**config.mk**
```make
export PLATFORM = asap7
export DESIGN_NAME = pid_ctrl
export DESIGN_NICKNAME = d
export VERILOG_FILES = /design/src/rtl/pid_ctrl.sv
export SDC_FILE = /design/constraint.sdc
export NUM_CORES = 2
export LEC_CHECK = 0
export BUFFER_PORTS_ARGS = -buffer_cell BUFx3_ASAP7_75t_R
export CORE_MARGIN = 1.2
export CORE_UTILIZATION = 64
export CORNER = TC
export DETAILED_ROUTE_END_ITERATION = 6
export PLACE_DENSITY = 0.84
export SETUP_SLACK_MARGIN = 50.0
export SYNTH_ARGS = -nofsm -noshare
export SYNTH_HDL_FRONTEND = slang
export SYNTH_SLANG_ARGS = --single-unit
export TNS_END_PERCENT = 5
```
**constraint.sdc**
```tcl
# times in ps, capacitances in fF
create_clock -name clk -period 1415 [get_ports clk]
set_input_delay 353.75 -clock clk [delete_from_list [all_inputs] [get_ports clk]]
set_output_delay 353.75 -clock clk [all_outputs]
set_load 5 [all_outputs]
```
**src/rtl/pid_ctrl.sv**
```systemverilog
// pid_ctrl: multi-cycle PID controller shared by the altitude, attitude and yaw loops.
//
// Each sample runs through the same five states: Idle, Mul, Sum, Clamp, Out.
//  - Idle:  accept a setpoint/measurement pair and its gains.
//  - Mul:   form the P, I-increment and D products.
//  - Sum:   form the integrator candidate (with anti-windup) and the total.
//  - Clamp: clamp the total into the unsigned command.
//  - Out:   hold the result until the consumer takes it.
// With the result taken immediately the latency is 4 cycles and the minimum sample period is 5.
//
// Optional feature: define PID_DERIV_FILTER_EN to pass the D term through a first-order IIR
// (coefficient 2^-DF_SHIFT). Without it the raw D term is used and no filter state exists.
//
// Ports:
//   clk, reset            clock, synchronous active-high reset
//   sink_valid/ready      input handshake; ready only in Idle
//   sink_setpoint/data    signed setpoint and measurement (DATA_W)
//   sink_kp/ki/kd         unsigned gains (GAIN_W), k/2^FRAC_SHIFT
//   clear                 zero integrator, derivative history, saturation history, filter
//   source_valid/ready    output handshake
//   source_pid            command clamped to [0, OUT_MAX] (OUT_W)
//   source_sat            command was clamped high or low
module pid_ctrl #(
  parameter int unsigned DATA_W     = 16,
  parameter int unsigned GAIN_W     = 8,
  parameter int unsigned FRAC_SHIFT = 4,
  parameter int unsigned OUT_W      = 15,
  parameter int unsigned OUT_MAX    = 12240,
  parameter int unsigned I_MAX      = 12240,
  parameter int unsigned DF_SHIFT   = 2
) (
  input  logic              clk,
  input  logic              reset,
  input  logic              sink_valid,
  output logic              sink_ready,
  input  logic [DATA_W-1:0] sink_setpoint,
  input  logic [DATA_W-1:0] sink_data,
  input  logic [GAIN_W-1:0] sink_kp,
  input  logic [GAIN_W-1:0] sink_ki,
  input  logic [GAIN_W-1:0] sink_kd,
  input  logic              clear,
  output logic              source_valid,
  input  logic              source_ready,
  output logic [OUT_W-1:0]  source_pid,
  output logic              source_sat
);

  localparam int unsigned ACC_W = DATA_W + GAIN_W + 4;
  localparam int unsigned ERR_W = DATA_W + 1;
  localparam int unsigned DIF_W = DATA_W + 2;

  localparam logic signed [ACC_W-1:0] OutMaxS = ACC_W'(OUT_MAX);
  localparam logic signed [ACC_W-1:0] IMaxS   = ACC_W'(I_MAX);

  typedef enum logic [2:0] {
    StIdle  = 3'd0,
    StMul   = 3'd1,
    StSum   = 3'd2,
    StClamp = 3'd3,
    StOut   = 3'd4
  } state_e;

  state_e state_q, state_d;
  logic   state_bad;

  // Latched sample
  logic        [DATA_W-1:0] sp_q, sp_d, meas_q, meas_d;
  logic        [GAIN_W-1:0] kp_q, kp_d, ki_q, ki_d, kd_q, kd_d;
  // Mul stage
  logic signed [ERR_W-1:0]  err_prev_q, err_prev_d;
  logic                     seen_q, seen_d;     // a sample has been seen since reset/clear
  logic signed [ACC_W-1:0]  p_q, p_d, i_inc_q, i_inc_d, d_q, d_d;
  // Sum stage
  logic signed [ACC_W-1:0]  i_cand_q, i_cand_d, sum_q, sum_d;
  logic                     i_wr_q, i_wr_d;     // dropped by clear so Clamp writes a zero
  // Clamp stage and persistent state
  logic signed [ACC_W-1:0]  i_acc_q, i_acc_d;
  logic                     sat_hi_q, sat_hi_d, sat_lo_q, sat_lo_d;
  logic        [OUT_W-1:0]  pid_q, pid_d;
  logic                     sat_q, sat_d;
  logic                     valid_q, valid_d;
  logic                     sink_ready_q, sink_ready_d;

`ifdef PID_DERIV_FILTER_EN
  logic signed [ACC_W-1:0]  d_f_q, d_f_d;
  logic signed [ACC_W-1:0]  d_f_step;
`else
  // DF_SHIFT only matters when the filter is built.
  logic unused_df_shift;
  assign unused_df_shift = ^DF_SHIFT;
`endif

  // Datapath
  logic signed [ERR_W-1:0] err_c;
  logic signed [DIF_W-1:0] diff_c;
  logic signed [ACC_W-1:0] err_x, diff_x, kp_x, ki_x, kd_x;
  logic signed [ACC_W-1:0] p_prod, i_prod, d_prod;
  logic signed [ACC_W-1:0] i_sum, i_cand_c, d_use, sum_c;
  logic                    i_hold;

  always_comb begin
    err_c  = {sp_q[DATA_W-1], sp_q} - {meas_q[DATA_W-1], meas_q};
    // First sample after reset/clear uses err as err_prev, so the difference is zero.
    diff_c = seen_q ? ({err_c[ERR_W-1], err_c} - {err_prev_q[ERR_W-1], err_prev_q}) : '0;

    err_x  = {{(ACC_W-ERR_W){err_c[ERR_W-1]}}, err_c};
    diff_x = {{(ACC_W-DIF_W){diff_c[DIF_W-1]}}, diff_c};
    kp_x   = {{(ACC_W-GAIN_W){1'b0}}, kp_q};
    ki_x   = {{(ACC_W-GAIN_W){1'b0}}, ki_q};
    kd_x   = {{(ACC_W-GAIN_W){1'b0}}, kd_q};

    p_prod = kp_x * err_x;
    i_prod = ki_x * err_x;
    d_prod = kd_x * diff_x;

    // Conditional integration: don't push further into a saturation the output already hit.
    i_hold = (sat_hi_q && !i_inc_q[ACC_W-1] && (i_inc_q != '0)) ||
             (sat_lo_q && i_inc_q[ACC_W-1]);
    i_sum  = i_acc_q + i_inc_q;
    if (i_hold) begin
      i_cand_c = i_acc_q;
    end else if (i_sum[ACC_W-1]) begin
      i_cand_c = '0;
    end else if (i_sum > IMaxS) begin
      i_cand_c = IMaxS;
    end else begin
      i_cand_c = i_sum;
    end

`ifdef PID_DERIV_FILTER_EN
    d_f_step = d_q - d_f_q;
    d_use    = d_f_q + (d_f_step >>> DF_SHIFT);
`else
    d_use    = d_q;
`endif

    sum_c = p_q + i_cand_c + d_use;
  end

  // Next-state
  always_comb begin
    state_d      = state_q;
    state_bad    = 1'b0;
    sp_d         = sp_q;
    meas_d       = meas_q;
    kp_d         = kp_q;
    ki_d         = ki_q;
    kd_d         = kd_q;
    err_prev_d   = err_prev_q;
    seen_d       = seen_q;
    p_d          = p_q;
    i_inc_d      = i_inc_q;
    d_d          = d_q;
    i_cand_d     = i_cand_q;
    sum_d        = sum_q;
    i_wr_d       = i_wr_q;
    i_acc_d      = i_acc_q;
    sat_hi_d     = sat_hi_q;
    sat_lo_d     = sat_lo_q;
    pid_d        = pid_q;
    sat_d        = sat_q;
    valid_d      = valid_q;
    sink_ready_d = sink_ready_q;
`ifdef PID_DERIV_FILTER_EN
    d_f_d        = d_f_q;
`endif

    case (state_q)
      StIdle: begin
        if (sink_valid) begin
          sp_d         = sink_setpoint;
          meas_d       = sink_data;
          kp_d         = sink_kp;
          ki_d         = sink_ki;
          kd_d         = sink_kd;
          sink_ready_d = 1'b0;
          state_d      = StMul;
        end
      end
      StMul: begin
        err_prev_d = err_c;
        seen_d     = 1'b1;
        p_d        = p_prod >>> FRAC_SHIFT;
        i_inc_d    = i_prod >>> FRAC_SHIFT;
        d_d        = d_prod >>> FRAC_SHIFT;
        state_d    = StSum;
      end
      StSum: begin
        i_cand_d = i_cand_c;
        sum_d    = sum_c;
        i_wr_d   = 1'b1;
`ifdef PID_DERIV_FILTER_EN
        d_f_d    = d_use;
`endif
        state_d  = StClamp;
      end
      StClamp: begin
        i_acc_d = i_wr_q ? i_cand_q : '0;
        if (sum_q[ACC_W-1]) begin
          pid_d    = '0;
          sat_d    = 1'b1;
          sat_hi_d = 1'b0;
          sat_lo_d = 1'b1;
        end else if (sum_q > OutMaxS) begin
          pid_d    = OUT_W'(OUT_MAX);
          sat_d    = 1'b1;
          sat_hi_d = 1'b1;
          sat_lo_d = 1'b0;
        end else begin
          pid_d    = sum_q[OUT_W-1:0];
          sat_d    = 1'b0;
          sat_hi_d = 1'b0;
          sat_lo_d = 1'b0;
        end
        valid_d = 1'b1;
        state_d = StOut;
      end
      StOut: begin
        if (source_ready) begin
          valid_d      = 1'b0;
          sink_ready_d = 1'b1;
          state_d      = StIdle;
        end
      end
      default: state_bad = 1'b1;
    endcase

    // Clear wins over any stage write, including the Clamp write of i_acc.
    if (clear) begin
      i_acc_d  = '0;
      seen_d   = 1'b0;
      sat_hi_d = 1'b0;
      sat_lo_d = 1'b0;
      i_wr_d   = 1'b0;
`ifdef PID_DERIV_FILTER_EN
      d_f_d    = '0;
`endif
    end
  end

  always_ff @(posedge clk) begin
    if (reset || state_bad) begin
      state_q      <= StIdle;
      sp_q         <= '0;
      meas_q       <= '0;
      kp_q         <= '0;
      ki_q         <= '0;
      kd_q         <= '0;
      err_prev_q   <= '0;
      seen_q       <= 1'b0;
      p_q          <= '0;
      i_inc_q      <= '0;
      d_q          <= '0;
      i_cand_q     <= '0;
      sum_q        <= '0;
      i_wr_q       <= 1'b0;
      i_acc_q      <= '0;
      sat_hi_q     <= 1'b0;
      sat_lo_q     <= 1'b0;
      pid_q        <= '0;
      sat_q        <= 1'b0;
      valid_q      <= 1'b0;
      sink_ready_q <= 1'b1;
`ifdef PID_DERIV_FILTER_EN
      d_f_q        <= '0;
`endif
    end else begin
      state_q      <= state_d;
      sp_q         <= sp_d;
      meas_q       <= meas_d;
      kp_q         <= kp_d;
      ki_q         <= ki_d;
      kd_q         <= kd_d;
      err_prev_q   <= err_prev_d;
      seen_q       <= seen_d;
      p_q          <= p_d;
      i_inc_q      <= i_inc_d;
      d_q          <= d_d;
      i_cand_q     <= i_cand_d;
      sum_q        <= sum_d;
      i_wr_q       <= i_wr_d;
      i_acc_q      <= i_acc_d;
      sat_hi_q     <= sat_hi_d;
      sat_lo_q     <= sat_lo_d;
      pid_q        <= pid_d;
      sat_q        <= sat_d;
      valid_q      <= valid_d;
      sink_ready_q <= sink_ready_d;
`ifdef PID_DERIV_FILTER_EN
      d_f_q        <= d_f_d;
`endif
    end
  end

  assign sink_ready   = sink_ready_q;
  assign source_valid = valid_q;
  assign source_pid   = pid_q;
  assign source_sat   = sat_q;

endmodule

```
=== Yosys cells after proc, flatten, opt, wreduce, memory -nomap -nowiden ===
Cells that the tools add are included.

* Shift operators: 0
* Reduce and logical (&&, ||, !) cells: 17
* Divide/modulo/power cells: 0
* $add $sub $neg: 5
* Equal/unequal tests: 6
* Mux-type cells: 20
* Magnitude comparators: 2
* Multipliers: 3
* Bitwise gates (word level): 0

{| class="wikitable"
|+ Operators with widths
! operator !! number
|-
| 28-bit two-way mux || 3
|-
| 28-bit by 15-bit greater-than comparator with 1-bit output (second input constant) || 2
|-
| 9-bit by 17-bit multiplier with 26-bit output || 2
|-
| 15-bit two-way mux || 2
|-
| 22-bit by 28-bit adder with 28-bit output || 1
|-
| 28-bit by 22-bit adder with 28-bit output || 1
|-
| 28-bit by 23-bit adder with 28-bit output || 1
|-
| 28-bit nonzero test || 1
|-
| 9-bit by 18-bit multiplier with 27-bit output || 1
|-
| 27-bit two-way mux || 1
|-
| 18-bit two-way mux || 1
|-
| 17-bit by 17-bit subtractor with 18-bit output || 1
|-
| 16-bit by 16-bit subtractor with 17-bit output || 1
|-
| 3-bit one-hot mux with 5 select lines || 1
|-
| 1-bit two-way mux || 8
|-
| 3-bit by 2-bit == test with 1-bit output (second input constant) || 2
|-
| 3-bit two-way mux || 2
|-
| 3-bit AND reduction || 2
|-
| 5-bit nonzero test || 1
|-
| 5-bit OR reduction || 1
|-
| 2-bit != test (second input constant) || 2
|-
| 1-bit one-hot mux with 2 select lines || 2
|-
| 2-bit AND reduction || 2
|-
| 2-bit nonzero test || 2
|-
| 7 further kinds || 10
|}

* Register bits: 249
* Memory bits (read-only): 0
* Output and inout bits: 18
* Latch bits: 0
* Memory bits (writable): 0
* Word-level logic and storage cells: 74
* Input bits: 61
* Memories: 0

=== Depth between registers and ports, before layout ===
* Depth after elaboration: 7
* Depth in mapped cells: 42
* Gate-level depth less buffers: 41

=== Worst setup path after synthesis ===
OpenSTA, ideal clock, no wires.

* Path kind: register to register
* Start point: register meas_q[0]
* End point: register d_q[20]
* Setup time: 17.1 ps
* Required time: 1397.9 ps
* Period minus slack after synthesis: 1315.3 ps
* Cell stages (with the launch flop): 42
* Slack: 99.7 ps
* Path buffers: 1
* Data arrival time: 1298.2 ps
* Cell sequence: DFFHQNx1 -> INVx1 -> AND2x2 -> FAx1 -> FAx1 -> INVx1 -> FAx1 -> INVx1 -> OA211x2 -> OA22x2 -> AO211x2 -> AND2x2 -> XNOR2x2 -> OR2x2 -> BUFx2 -> NOR2x1 -> FAx1 -> INVx1 -> [6 not listed] -> FAx1 -> MAJx2 -> OA221x2 -> OA222x2 -> OA22x2 -> MAJx2 -> MAJx2 -> MAJx2 -> MAJx2 -> MAJx2 -> MAJx2 -> MAJx2 -> MAJx2 -> MAJx2 -> MAJx2 -> XNOR2x2 -> AO21x1 -> AND2x2

* Longest elaborated chain between the ends: 4

{| class="wikitable"
|+ RTL lines
! item !! RTL line !! source
|-
| from (decl) || 67 || <nowiki>logic [DATA_W-1:0] sp_q, sp_d, meas_q, meas_d;</nowiki>
|-
| from (signal assigned) || 270 || <nowiki>meas_q <= meas_d;</nowiki>
|-
| 16-bit by 16-bit subtractor with 17-bit output || 102 || <nowiki>err_c = {sp_q[DATA_W-1], sp_q} - {meas_q[DATA_W-1], meas_q};</nowiki>
|-
| via err_c[1] || 94 || <nowiki>logic signed [ERR_W-1:0] err_c;</nowiki>
|-
| 17-bit by 17-bit subtractor with 18-bit output || 104 || <nowiki>diff_c = seen_q ? ({err_c[ERR_W-1], err_c} - {err_prev_q[ERR_W-1], err_prev_q}) : '0;</nowiki>
|-
| 18-bit two-way mux || 104 ||
|-
| 9-bit by 18-bit multiplier with 27-bit output || 114 || <nowiki>d_prod = kd_x * diff_x;</nowiki>
|-
| to (signal assigned) || 253 || <nowiki>d_q <= '0;</nowiki>
|-
| to (signal assigned) || 278 || <nowiki>d_q <= d_d;</nowiki>
|-
| to (decl) || 72 || <nowiki>logic signed [ACC_W-1:0] p_q, p_d, i_inc_q, i_inc_d, d_q, d_d;</nowiki>
|}

The timed path passes the listed nets, and every way through them passes these cells.
A chain may end at the register's enable or synchronous reset.

=== Worst setup path in the final report ===
* Start point: register i_acc_q[1]
* End point: register sum_q[27]

* Longest elaborated chain between the ends: 7

{| class="wikitable"
|+ RTL lines
! item !! RTL line !! source
|-
| from (decl) || 77 || <nowiki>logic signed [ACC_W-1:0] i_acc_q, i_acc_d;</nowiki>
|-
| from (signal assigned) || 282 || <nowiki>i_acc_q <= i_acc_d;</nowiki>
|-
| 28-bit by 22-bit adder with 28-bit output * || 119 || <nowiki>i_sum = i_acc_q + i_inc_q;</nowiki>
|-
| 28-bit by 15-bit greater-than comparator with 1-bit output || 124 || <nowiki>end else if (i_sum > IMaxS) begin</nowiki>
|-
| 27-bit two-way mux || 124 ||
|-
| 28-bit two-way mux * || 122 || <nowiki>end else if (i_sum[ACC_W-1]) begin</nowiki>
|-
| 28-bit two-way mux * || 120 || <nowiki>if (i_hold) begin</nowiki>
|-
| via i_cand_c[2] || 98 || <nowiki>logic signed [ACC_W-1:0] i_sum, i_cand_c, d_use, sum_c;</nowiki>
|-
| 22-bit by 28-bit adder with 28-bit output * || 137 || <nowiki>sum_c = p_q + i_cand_c + d_use;</nowiki>
|-
| 28-bit by 23-bit adder with 28-bit output * || 137 ||
|-
| to (signal assigned) || 280 || <nowiki>sum_q <= sum_d;</nowiki>
|-
| to (decl) || 74 || <nowiki>logic signed [ACC_W-1:0] i_cand_q, i_cand_d, sum_q, sum_d;</nowiki>
|}

Mark *: on every way through the listed nets, which the timed path passes. The rest lies on a longest branch.

==> metrics <==
Critical Path Most Common Cell=MAJx2; vias in the first global route=26800; TNS Setup=0 ps; Port-buffer cells=a little under 80; Final ANT Viol Nets=0; crit-path leading delay family=compound AO/OA/AOI/OAI gates; final WL=about 8200 µm; Post-Syn Nets=3983; run status=complete, but fails checks; WS Path Type=reg2reg; TritonCTS Buffers=17; Max Fanout on Critical Path=12; Avg Cell Area, Syn=0.119 µm²; Worst Path Required=1491 ps; Die ar.=roughly 790 µm²; Starting Density=65.2%; starting DRC count in detailed routing=approximately 840; global-route wire length before repair=13200 µm; I/O pin cnt=79; Worst-path clk slew=20 ps; # rows=94; final core utilization=between 60% and 70%; grt ovf=0; clock buffer depth=3; ranking of synthesized cells by area=DFFHQNx1, FAx1, XNOR2x2; final setup skew=8.49 ps; maximum vdd ir drop=approximately 2.3 mV; CTS tree=done; most common cell in the netlist=INVx1; post-route clock period utilization=94.6%; fill count=between 3000 and 4000; Root Driver=BUFx8; async set-or-reset flop fraction in the synthesized netlist=0%; final number of hold-violating endpoints=0; Startpoint Class=register; DRC=0; post-DR wirelength/cell=2.19 µm; crit path DAT=1415 ps; Slew headroom=-51.8%; Crit. End Element=register; Seq/Total Area, Yosys=17.0%; # hold bufs at CTS=0; H-tree depth reported by CTS=1; top cells by count, synth=INVx1, FAx1, NAND2x1, DFFHQNx1, OA211x2; minimum clock period=1339 ps; synth-to-layout area growth=2.29%; critical path's slowest cell=FAx1; failing checks=max-slew violations; FF+latch count, synth=248; DR pass1 iterations=5; register area=72.3 µm²; Skew-Pair Late Insertion Delay=91 ps; largest area contributor in the netlist=DFFHQNx1; Fmax=747 MHz; share of layout cells above drive strength 1=36.7%; power per standard cell area=around 4100 nW/µm²; Core Region=about 650 µm²; routed vias/inst=7.80; max-slew violation count=138; Setup violations, final=0; fin nets=3913; unrepaired setup endpoints after global routing=true; Worst Path Buf+Inv=2; Die Y=28.2 µm; multi-input logic area=310 µm²; Synth warnings=1; Clock Sinks=between 200 and 250; Die Wd=28.2 µm; Max stage delay on crit path=79 ps; placer congestion estimate=roughly 0.63; HP Class=reg2reg; GRT Total Usage=about an eighth; max cap viols=0; cell area after synthesis=around 430 µm²; Leak=0.392 µW; largest net degree at the start of global routing=203; vias=29300; post-synth cell types=between 40 and 50; DP HPWL=6460 µm; Main synth FF type=DFFHQNx1; Tightest Pin Transition=486 ps; number of diodes=0; Mapped Cells=3584; Synth top area share=17.0%
[power by group]
part	total (µW)	internal (µW)	leakage [µW]	switching [µW]
Clock	172	87.8	0.00998	84.1
Sequential	288	250	0.0553	37.7
Combinational	1340	636	0.326	701
Total	1800	973	0.392	822
[cell families after synthesis]
logic type | after synthesis | share of synthesized area (%)
AOI/OAI and AO/OA | 592 | 16.3
xor gates and xnor gates | 347 | 13.1
adders and majority gates | 477 | 20.5
buffers and inverters | 827 | 10.0
DFF | 248 | 17.0
other | 1 | 0.0103
and+or+nand+nor | 1092 | 23.0
[tightest hold or removal path, cell delays in order, from the launching register on]
cell and delay (ps):
DFFHQNx1 53, AO21x1 20, AOI21x1 8
[routing by layer]
layer,part of all wire [%],vias up,global-route usage (%),routed length (µm)
M1,-,10700,-,-
M2,33,16600,29.1,2750
M3,52,1962,26.5,4290
M4,12,128,2.73,1030
M5,2.0,0,1.58,163
M6,0,0,0,0
M7,0,-,0,0
[placed cells by master (no fill, tap or decap), types with 127 or more instances in the layout]
cell,n
XNOR2x2,239
FAx1,338
OA211x2,246
INVx1,605
DFFHQNx1,248
AND2x2,146
OR3x1,127
NAND2x1,315
NOR2x1,182
MAJx2,139
[per-stage QoR]
stage / hold WS, ps / std cells / worst slack [ps] / power [µW] / instance area, µm²
6_report: 67.4 / 3761 / 76.4 / 1800 / 435
5_1_grt: 70.2 / 3761 / 43.9 / 1860 / 435
4_1_cts: 67.0 / 3742 / 53.9 / 1790 / 434
3_5_place_dp: 66.1 / 3708 / 33.9 / 1620 / 426
3_3_place_gp: 66.5 / 3708 / 41.7 / 1610 / 426
2_1_floorplan: 64.0 / 3584 / 99.7 / 1500 / 426
[path summary, 6_finish.rpt]
kind | slack (ps) | end | startpoint | depth (start not counted)
max | 76 | sum_q[27] | i_acc_q[1] | 39
min | 67 | sum_q[26] | sum_q[26] | 2
max reg2reg | 76 | sum_q[27] | i_acc_q[1] | 39
min reg2reg | 67 | sum_q[26] | sum_q[26] | 2
[flip-flops by register name, summed over array words and instances, names as in the netlist, 3 cells and up]
register / flops
i_acc_q: 28
i_inc_q: 22
ki_q: 8
kp_q: 8
sum_q: 28
err_prev_q: 17
sp_q: 16
source_pid: 14
d_q: 23
state_q: 3
kd_q: 8
i_cand_q: 28
p_q: 22
meas_q: 16
[area by class of cell]
type	instances	share of cell area [%]
clock buffer	22	1.31
clock inverter	8	0.358
inverter	609	6.13
multi-input combinational	2508	71.3
sequential	248	16.6
tap	236	1.58
tie	1	0.0100
timing repair buffer	129	2.66
[timing repair]
| action | 4_1_cts | 5_1_grt |
|---|---|---|
| pin swaps | 3 | 9 |
| endpoints found under the setup margin | 1 | 2 |
| resized for setup | 0 | 1 |
| setup buffers | 4 | 19 |
Note: power is estimated with default switching activity, not from simulation.
